==> src/rtl/fma_arb_pkg.sv <==
// Shared types and constants for the FMA share arbiter.
// Optional statistics counters are enabled with FMA_ARB_STAT_EN.
package fma_arb_pkg;

    localparam int FP32_W      = 32;
    localparam int FMA_LAT_DEF = 5;
    // Widest requester id supported (NREQ up to 8)
    localparam int ID_MAX_W    = 3;

    typedef enum logic [1:0] {
        IDLE,
        ACTIVE,
        DRAIN
    } state_t;

    typedef struct packed {
        logic                vld;
        logic [ID_MAX_W-1:0] id;
    } tag_t;

endpackage

==> src/rtl/fma_arb_rsp_fifo.sv <==
// First-word-fall-through response FIFO with occupancy count.
// Output data reads as zero while the FIFO is empty.
module fma_arb_rsp_fifo #(
    parameter int DEPTH = 8,
    parameter int WIDTH = 34
) (
    input  logic                       clk,
    input  logic                       rst_n,
    input  logic                       wr_en,
    input  logic [WIDTH-1:0]           wr_data,
    input  logic                       rd_en,
    output logic [WIDTH-1:0]           rd_data,
    output logic [$clog2(DEPTH+1)-1:0] count
);

    localparam int AW = $clog2(DEPTH);
    localparam int CW = $clog2(DEPTH + 1);

    logic [WIDTH-1:0] mem [DEPTH];
    logic [AW-1:0]    wr_ptr;
    logic [AW-1:0]    rd_ptr;
    logic             not_empty;
    logic             do_rd;

    assign not_empty = (count != '0);
    assign do_rd     = rd_en && not_empty;
    assign rd_data   = not_empty ? mem[rd_ptr] : '0;

    always_ff @(posedge clk) begin
        if (wr_en) begin
            mem[wr_ptr] <= wr_data;
        end
    end

    // Writers never exceed DEPTH: the credit counter upstream bounds them
    always_ff @(posedge clk or negedge rst_n) begin
        if (!rst_n) begin
            wr_ptr <= '0;
            rd_ptr <= '0;
            count  <= '0;
        end else begin
            if (wr_en) begin
                wr_ptr <= wr_ptr + AW'(1);
            end
            if (do_rd) begin
                rd_ptr <= rd_ptr + AW'(1);
            end
            if (wr_en && !do_rd) begin
                count <= count + CW'(1);
            end else if (!wr_en && do_rd) begin
                count <= count - CW'(1);
            end
        end
    end

endmodule

==> src/rtl/fma_share_arbiter.sv <==
// Round-robin sharing of one pipelined FP32 FMA between NREQ requesters.
// Define FMA_ARB_STAT_EN to add the stat_issued / stat_stall counters.
module fma_share_arbiter
    import fma_arb_pkg::*;
#(
    parameter int NREQ    = 4,
    parameter int FMA_LAT = FMA_LAT_DEF,
    parameter int DEPTH   = 8
) (
    input  logic                     clk,
    input  logic                     rst_n,
    input  logic [NREQ-1:0]          req_valid,
    output logic [NREQ-1:0]          req_ready,
    input  logic [NREQ*FP32_W-1:0]   req_a,
    input  logic [NREQ*FP32_W-1:0]   req_b,
    input  logic [NREQ*FP32_W-1:0]   req_c,
    output logic [FP32_W-1:0]        fma_a,
    output logic [FP32_W-1:0]        fma_b,
    output logic [FP32_W-1:0]        fma_c,
    output logic                     fma_rst,
    input  logic [FP32_W-1:0]        fma_result,
    output logic                     rsp_valid,
    input  logic                     rsp_ready,
    output logic [$clog2(NREQ)-1:0]  rsp_id,
    output logic [FP32_W-1:0]        rsp_result,
    input  logic                     flush_req,
    output logic                     flush_done
`ifdef FMA_ARB_STAT_EN
    ,
    output logic [31:0]              stat_issued,
    output logic [31:0]              stat_stall
`endif
);

    localparam int IDW = $clog2(NREQ);
    localparam int SW  = IDW + 1;
    localparam int CW  = $clog2(DEPTH + 1);
    localparam int TW  = IDW + FP32_W;
    localparam logic [CW-1:0]  FULL = CW'(DEPTH);
    localparam logic [IDW-1:0] LAST = IDW'(NREQ - 1);

    state_t           state;
    state_t           state_nxt;
    logic [IDW-1:0]   rr_ptr;
    logic [IDW-1:0]   gnt_id;
    logic [IDW-1:0]   cand;
    logic [SW-1:0]    sum;
    logic             found;
    logic             can_issue;
    logic             issue;
    logic             pop;
    logic [CW-1:0]    credit;
    logic [CW-1:0]    fifo_count;
    logic [TW-1:0]    fifo_rd;
    logic [FP32_W-1:0] op_a;
    logic [FP32_W-1:0] op_b;
    logic [FP32_W-1:0] op_c;
    tag_t             tag_pipe [FMA_LAT+1];
    tag_t             tail;
    logic             unused_tag;

    assign fma_rst    = ~rst_n;
    assign rsp_valid  = (fifo_count != '0);
    assign pop        = rsp_valid && rsp_ready;
    // A pop frees a slot this cycle, so a full credit can still issue
    assign can_issue  = (state != DRAIN) && ((credit < FULL) || pop);
    assign issue      = found && can_issue;
    assign rsp_id     = fifo_rd[TW-1 -: IDW];
    assign rsp_result = fifo_rd[FP32_W-1:0];
    assign tail       = tag_pipe[FMA_LAT];
    assign unused_tag = ^tail.id;

    always_comb begin
        found  = 1'b0;
        gnt_id = '0;
        cand   = '0;
        sum    = '0;
        for (int k = 0; k < NREQ; k++) begin
            sum = {1'b0, rr_ptr} + SW'(k);
            if (sum >= SW'(NREQ)) begin
                sum = sum - SW'(NREQ);
            end
            cand = sum[IDW-1:0];
            if (!found && req_valid[cand]) begin
                found  = 1'b1;
                gnt_id = cand;
            end
        end
    end

    always_comb begin
        req_ready = '0;
        if (issue) begin
            req_ready[gnt_id] = 1'b1;
        end
    end

    always_comb begin
        op_a = '0;
        op_b = '0;
        op_c = '0;
        for (int k = 0; k < NREQ; k++) begin
            if (gnt_id == IDW'(k)) begin
                op_a = req_a[FP32_W*k +: FP32_W];
                op_b = req_b[FP32_W*k +: FP32_W];
                op_c = req_c[FP32_W*k +: FP32_W];
            end
        end
    end

    always_ff @(posedge clk or negedge rst_n) begin
        if (!rst_n) begin
            rr_ptr <= '0;
            fma_a  <= '0;
            fma_b  <= '0;
            fma_c  <= '0;
        end else if (issue) begin
            rr_ptr <= (gnt_id == LAST) ? '0 : gnt_id + IDW'(1);
            fma_a  <= op_a;
            fma_b  <= op_b;
            fma_c  <= op_c;
        end
    end

    // The FMA carries no tags; this pipe shadows it one stage longer
    // so the tail lines up with the registered fma_result
    always_ff @(posedge clk or negedge rst_n) begin
        if (!rst_n) begin
            for (int i = 0; i <= FMA_LAT; i++) begin
                tag_pipe[i] <= '0;
            end
        end else begin
            tag_pipe[0].vld <= issue;
            tag_pipe[0].id  <= ID_MAX_W'(gnt_id);
            for (int i = 1; i <= FMA_LAT; i++) begin
                tag_pipe[i] <= tag_pipe[i-1];
            end
        end
    end

    fma_arb_rsp_fifo #(
        .DEPTH (DEPTH),
        .WIDTH (TW)
    ) u_rsp_fifo (
        .clk     (clk),
        .rst_n   (rst_n),
        .wr_en   (tail.vld),
        .wr_data ({tail.id[IDW-1:0], fma_result}),
        .rd_en   (rsp_ready),
        .rd_data (fifo_rd),
        .count   (fifo_count)
    );

    always_ff @(posedge clk or negedge rst_n) begin
        if (!rst_n) begin
            credit <= '0;
        end else if (issue && !pop) begin
            credit <= credit + CW'(1);
        end else if (!issue && pop) begin
            credit <= credit - CW'(1);
        end
    end

    always_ff @(posedge clk or negedge rst_n) begin
        if (!rst_n) begin
            state <= IDLE;
        end else begin
            state <= state_nxt;
        end
    end

    always_comb begin
        state_nxt  = state;
        flush_done = 1'b0;
        unique case (state)
            IDLE: begin
                if (flush_req) begin
                    state_nxt = DRAIN;
                end else if (issue) begin
                    state_nxt = ACTIVE;
                end
            end
            ACTIVE: begin
                if (flush_req) begin
                    state_nxt = DRAIN;
                end else if (credit == '0 && !issue) begin
                    state_nxt = IDLE;
                end
            end
            DRAIN: begin
                if (credit == '0) begin
                    state_nxt  = IDLE;
                    flush_done = 1'b1;
                end
            end
            default: state_nxt = IDLE;
        endcase
    end

`ifdef FMA_ARB_STAT_EN
    always_ff @(posedge clk or negedge rst_n) begin
        if (!rst_n) begin
            stat_issued <= '0;
            stat_stall  <= '0;
        end else begin
            if (issue) begin
                stat_issued <= stat_issued + 32'd1;
            end
            if (|req_valid && credit == FULL) begin
                stat_stall <= stat_stall + 32'd1;
            end
        end
    end
`endif

endmodule
==> config.mk <==
export PLATFORM = asap7
export DESIGN_NAME = fma_share_arbiter
export DESIGN_NICKNAME = d
export VERILOG_FILES = /design/src/rtl/fma_arb_pkg.sv /design/src/rtl/fma_arb_rsp_fifo.sv /design/src/rtl/fma_share_arbiter.sv
export SDC_FILE = /design/constraint.sdc
export NUM_CORES = 1
export LEC_CHECK = 0
export BUFFER_PORTS_ARGS = -buffer_cell BUFx4_ASAP7_75t_R
export CORE_UTILIZATION = 45
export CORNER = BC
export DETAILED_ROUTE_END_ITERATION = 7
export GPL_ROUTABILITY_DRIVEN = 0
export PLACE_DENSITY = 0.74
export SLEW_MARGIN = 25
export SYNTH_ARGS = -nofsm -noshare
export SYNTH_HDL_FRONTEND = slang
export SYNTH_HIERARCHICAL = 1
export SYNTH_MINIMUM_KEEP_SIZE = 0
export SYNTH_SLANG_ARGS = --single-unit
export TNS_END_PERCENT = 100
==> constraint.sdc <==
# times in ps, capacitances in fF
create_clock -name clk -period 300 [get_ports clk]
set_input_delay 15 -clock clk [delete_from_list [all_inputs] [get_ports clk]]
set_output_delay 15 -clock clk [all_outputs]
set_load 2 [all_outputs]
==> results of run 1 <==
## registers in the layout (all words and copies together), names as in the netlist
register and count:
u_rsp_fifo/mem 272, fma_a 32, fma_b 32, fma_c 32, tag_pipe 18, credit 4
u_rsp_fifo/count 4, u_rsp_fifo/rd_ptr 3, u_rsp_fifo/wr_ptr 3, rr_ptr 2, state 2
## layout by cell type, fill, tap and decap left out, types with 42 or more instances in the layout
master and n:
OA22x2 96, OA31x2 96, BUFx3 42, NOR2x1 245, OA21x2 107, NAND2x1 69
OA211x2 71, AND2x2 65, BUFx2 703, BUFx4 560, AO221x1 99, AO21x2 60
TIEHIx1 132, AO21x1 287, AND3x1 66, DFFHQNx1 272, AND4x1 98, INVx1 205
DFFASRHQNx1 132
## per-layer routing
metal | GRT usage [%] | wire length, µm | vias to the layer above
M1 | - | - | 10749
M2 | 28.8 | 3180 | 15939
M3 | 30.5 | 5470 | 3214
M4 | 6.57 | 1810 | 640
M5 | 5.88 | 860 | 20
M6 | 0.192 | 19 | 8
M7 | 0 | 0 | -
## worst register-to-register path, delay by kind of cell (launching register included)
| family | cells | stage delay, ps |
|---|---|---|
| buffers and inverters | 5 | 106 |
| and+or+nand+nor | 2 | 79 |
| AOI/OAI and AO/OA | 3 | 63 |
| DFF | 1 | 46 |
## through the flow
step	setup TNS [ps]	instance area (µm²)	total power, µW
finish	0	450	14200
global route	-30.7	450	14500
CTS	0	441	13800
detailed placement	0	383	11200
global placement	0	383	11100
floorplan	0	335	9760
## cells by family (layout without fill, tap and decap cells)
logic type | count (synthesis) | in the layout | synth area share [%]
flops | 404 | 404 | 39.3
compound gates | 861 | 861 | 32.3
xor+xnor | 7 | 7 | 0.341
simple gates | 634 | 634 | 17.5
other cells | 2 | 132 | 0.0266
fa+ha+maj | 3 | 3 | 0.186
buf+inv | 452 | 1605 | 10.4
## power breakdown
group	total, µW	internal (µW)	switching [µW]
sequential	4240	3670	574
combinational	8300	4670	3630
clock	1640	884	759
total	14200	9220	4960
## cell type report
class,count,area [µm²],share of cell area (%)
clock buffers,33,9.21,2.05
clock inverters,6,0.773,0.172
inverters,211,9.39,2.09
multi-input cells,1505,167,37.1
flip-flops and latches,404,129,28.7
well taps,248,7.23,1.61
tie cells,132,5.77,1.28
repair buffers,1355,121,26.9
## what timing repair did
item,4_1_cts,5_1_grt
setup buffers,9,10
hold buffers,637,66
cloned,1,3
pin swaps,0,20
setup endpoints to repair,31,56
gates resized for setup,14,33
hold endpoints to repair,419,55
## worst paths after layout
check	start	to	slack [ps]
worst max-delay path	rr_ptr[1]	req_ready[2]	0.1
worst min-delay path	req_a[97]	fma_a[1]	1
worst max register to register	rr_ptr[1]	fma_a[14]	1
worst min register to register	tag_pipe[8]	tag_pipe[4]	30
max in group asynchronous	rst_n	fma_c[13]	208
min in group asynchronous	rst_n	fma_a[6]	6
==> metrics.md, run 1 <==
| Metric | Value |
|---|---|
| Post-Layout Cell Count | 3894 |
| PwrDens | between 30000 and 40000 nW/µm² |
| FILL cells | 3082 |
| Sequential share of the synthesized area | 39.3% |
| Die width | 29.0 µm |
| Crit path max fanout | 74 |
| Stages on worst setup path | 7 |
| Fin crit share | 100% |
| Critical-path top delay cell | DFFASRHQNx1 |
| Num ports | 561 |
| Vias in the first global route | approximately 28000 |
| WP data arrival | 285 ps |
| Largest delay share family, worst path | buffers and inverters |
| CP endpoint kind | output pin |
| Ys flop type | DFFHQNx1 |
| Clk sinks | 404 |
| Router iterations before antenna repair | 5 |
| First-pass GRT wire length | 15600 µm |
| P_leak | 0.273 µW |
| Min Tclk post-route | 300 ps |
| Post-Route WL | 11300 µm |
| Finished Core Util | 62.3% |
| Syn_area_per_cell | around 0.14 µm² |
| Post-placement cell count | 3127 |
| Area grow syn2layout | 36.8% |
| Htree depth | 1 |
| Max-slew headroom | 59.6% |
| CP bufs+invs | 4 |
| Routed vias | 30570 |
| CP Cell Sequence | BUFx6f, INVx2, AO21x1, AO32x1, BUFx10, AND2x4, BUFx4 |
| DRC violations left | 0 |
| #FFs+latches synth | 404 |
| Synth Warn # | 33 |
| Hold path cells | 5 |
| Total gr overflow | 0 |
| Final hold vios | 0 |
| 1st-iter DRT viols | slightly above 900 |
| CP required | 285 ps |
| Clk slew on worst S/H paths | 14 ps |
| Fraction of layout cells with a size suffix above 1 | 53.4% |
| Cells after synthesis | 2363 |
| DR WL/cell | 2.91 µm |
| Dominant cell by count in the synthesized netlist | AO21x1 |
| CTS tree | built |
| Row Count | 99 |
| HPWL after DPL | 6820 µm |
| Die ar. | roughly 840 µm² |
| Status | completed |
| Dpl ws | 17.5 ps |
| # diodes | 0 |
| CP max stage delay | between 40 and 50 ps |
| Synth top area cells | DFFHQNx1 24%, DFFASRHQNx1 15%, AO21x1 7.6%, NOR2x1 6.5%, OA31x2 6.4% |
| Vias/cell | 7.85 |
| Routed Antenna Nets | 0 |
| Port buffer count | 560 |
| Core Region | 722 µm² |
| Async SR Flop Fraction | 32.7% |
| CTS max path bufs | 3 |
| NumNets Final | 4058 |
| Top achievable clock speed | 3330 MHz |
| Startpoint types | register |
| R2r worst-path depth | 10 |
| Worst Hold Class | in2reg |
| Total GRT Usage | 14.7% |
| Root buffer cell | BUFx8 |
| Mapped Area | 329 µm² |
| Area leader, netlist | DFFHQNx1 |
| VDD IR max | 15900 µV |
| Final slew viol count | 0 |
| Unique masters post-synth | 38 |
| Commonest cells in the netlist | 287 x AO21x1, 272 x DFFHQNx1, 245 x NOR2x1 |
| Max cap viols | 0 |
| Worst-Margin Slew | about 130 ps |
| Total CTS buffers | 22 |
| Crit path kind | reg2out |
| RSZ-0062 raised after global routing | true |
| Top-area cell type share of the netlist area | 24.1% |
| DIE HEIGHT | 29.0 µm |
| Fin Hold WS | 1.27 ps |
| Pin count of the biggest net entering global routing | 105 |
| Worst-skew pair later-pin latency | 73 ps |
| Post-Route Skew | 8.03 ps |
| Post-route worst setup slack | 0.0979 ps |
| Final Setup Violations | 0 |
| Initial Util | 45.6% |
Note: power is estimated with default switching activity, not from simulation.
==> run 2, diff against run 1 <==
==> constraint.sdc (replaced) <==
# times in ps, capacitances in fF
create_clock -name clk -period 300 [get_ports clk]
set_input_delay 60 -clock clk [delete_from_list [all_inputs] [get_ports clk]]
set_output_delay 60 -clock clk [all_outputs]
set_load 2 [all_outputs]
==> run 2 against run 1 <==
  * The run now ends with negative setup slack unresolved
  * Sequential share of layout area increased by 2.8 points
  * First-iteration DRC count decreased by 38%
  * Core utilization decreased by 5.5 points
  * Largest power group unchanged
==> metrics.md, run 2 (same netlist as run 1, synthesis figures left out) <==
| Metric | Value |
|---|---|
| PwrDens | 33400 nW/µm² |
| Vias in the first global route | 24432 |
| Port buffer count | 560 |
| Max-slew headroom | 41.9% |
| Total gr overflow | 0 |
| Routed vias | between 20000 and 30000 |
| Core Region | 722 µm² |
| Final Setup Violations | 38 |
| CTS max path bufs | 3 |
| DR WL/cell | 3.07 µm |
| RSZ-0062 raised after global routing | true |
| Min Tclk post-route | 330 ps |
| Vias/cell | 8.04 |
| # diodes | 0 |
| CP endpoint kind | output pin |
| P_leak | 0.248 µW |
| Post-route worst setup slack | -29.8 ps |
| Top reg by flops | u_rsp_fifo/mem |
| CTS tree | built |
| Post-Route WL | 9970 µm |
| Final hold vios | 0 |
| Post-Layout Cell Count | 3245 |
| Finished Core Util | 56.8% |
| CP required | between 200 and 250 ps |
| Dpl ws | 27.7 ps |
| VDD IR max | 17900 µV |
| Router iterations before antenna repair | 5 |
| Fin crit share | 110% |
| Row Count | 99 |
| Worst-skew pair later-pin latency | 77 ps |
| Fraction of layout cells with a size suffix above 1 | 43.7% |
| Die ar. | ~840 µm² |
| 1st-iter DRT viols | 576 |
| WP data arrival | 270 ps |
| FF-to-FF End | credit[3] |
| Worst Hold Class | in2reg |
| R2r worst-path depth | 11 |
| Pwr Total | between 10000 and 15000 µW |
| Switch share | 35.3% |
| Seq pwr share | 31.0% |
| Sw Pwr | between 4000 and 5000 µW |
| M4 WL | 1490 µm |
| Hold path start | fma_result[5] |
| Worst-Margin Slew | 186 ps |
| R2R Setup Slk | 21 ps |
| Fin Hold WS | between 6 and 7 ps |
| Top achievable clock speed | 3030 MHz |
| Reg2reg start | u_rsp_fifo/count[3] |
| Power share of the clock group | approximately an eighth |
| Clk slew on worst S/H paths | 16 ps |
| Total CTS buffers | 23 |
| NumNets Final | 3407 |
| Internal power | 8860 µW |
| Largest register FFs | 272 |
| Root buffer cell | BUFx8 |
| Max cap viols | 0 |
| FILL cells | 3487 |
| Routed Antenna Nets | 0 |
| Num ports | between 500 and 600 |
| Post-placement cell count | approximately 3100 |
| Startpoint types | register |
| Commonest cells after routing, fill and taps aside | 524 x BUFx4, 287 x AO21x1, 272 x DFFHQNx1 |
| DRC violations left | 0 |
| Initial Util | 45.6% |
| Combinational power share | 57.0% |
| First-pass GRT wire length | 14400 µm |
| Total GRT Usage | 13.7% |
| Clk sinks | 404 |
| Status | finished, violations left |
| Die width | 29.0 µm |
| Crit path max fanout | 8 |
| Crit path to | rsp_result[27] |
| DIE HEIGHT | 29.0 µm |
| Final slew viol count | 0 |
| Area grow syn2layout | 24.7% |
| WL M2 | approximately 3100 µm |
| Failing checks | negative setup slack |
| HPWL after DPL | 6930 µm |
| Commonest non-fill, non-tap cell in the layout | BUFx4 |
| Critical path origin | u_rsp_fifo/rd_ptr[0] |
| Post-Route Skew | 10.5 ps |
| Htree depth | 1 |
| Pin count of the biggest net entering global routing | 99 |
| Crit path kind | reg2out |
| M3 WL post-DR | approximately 4800 µm |
run 2: worst min-delay path by stage:
stage	end	slack [ps]	cells past startpoint
after floorplan	tag_pipe[0]	31	1
after CTS	state[1]	0.05	3
after detailed placement	tag_pipe[16]	31	1
after global placement	tag_pipe[12]	31	1
final	u_rsp_fifo/mem[0][5]	6	2
after global routing	u_rsp_fifo/mem[0][5]	2	2
run 2: critical path, cell delays in order, from the launching register on:
cell and delay, ps:
DFFASRHQNx1 46, BUFx3 19, BUFx12f 16, BUFx6f 18, NAND2x1 7, OA211x2 26, OR3x1 21, AND3x4 22
BUFx6f 13
run 2: stage by stage:
step                      setup TNS, ps  instance area (µm²)
final                              -798                  410
after global routing              -1201                  410
after CTS                          -860                  408
after detailed placement              0                  384
after global placement                0                  384
after floorplan                       0                  335
run 2: power groups by stage:
stage	Sequential [µW]	Clock (µW)	Combinational, µW
2_1_floorplan	4230	0	5530
3_3_place_gp	4290	0	6860
3_5_place_dp	4310	0	6920
4_1_cts	4240	1650	7670
5_1_grt	4280	1700	8060
6_report	4240	1640	7810
run 2: metal layers:
layer	track usage, %	part of all wire, %
M7	0	0
M6	0	0
M5	4.80	6.1
M4	7.11	15
M3	27.9	48
M2	27.3	31
run 2: layout make-up:
cell class                      instances  area (µm²)  share of cell area, %
Multi-Input combinational cell       1505         168                   41.1
Sequential cell                       404         129                   31.5
Timing Repair Buffer                  702        79.0                   19.3
Inverter                              211        9.43                   2.30
Clock buffer                           27        8.08                   1.97
Tap cell                              248        7.23                   1.76
Tie cell                              132        5.77                   1.41
Clock inverter                         15        2.77                  0.676
Timing Repair inverter                  1      0.0875                 0.0213
run 2: repair_timing:
action,4_1_cts,5_1_grt
setup buffers,25,3
hold endpoints to repair,23,1
pin swaps,50,33
gates cloned,25,5
resized for setup,135,21
hold buffers,7,1
endpoints found under the setup margin,38,38
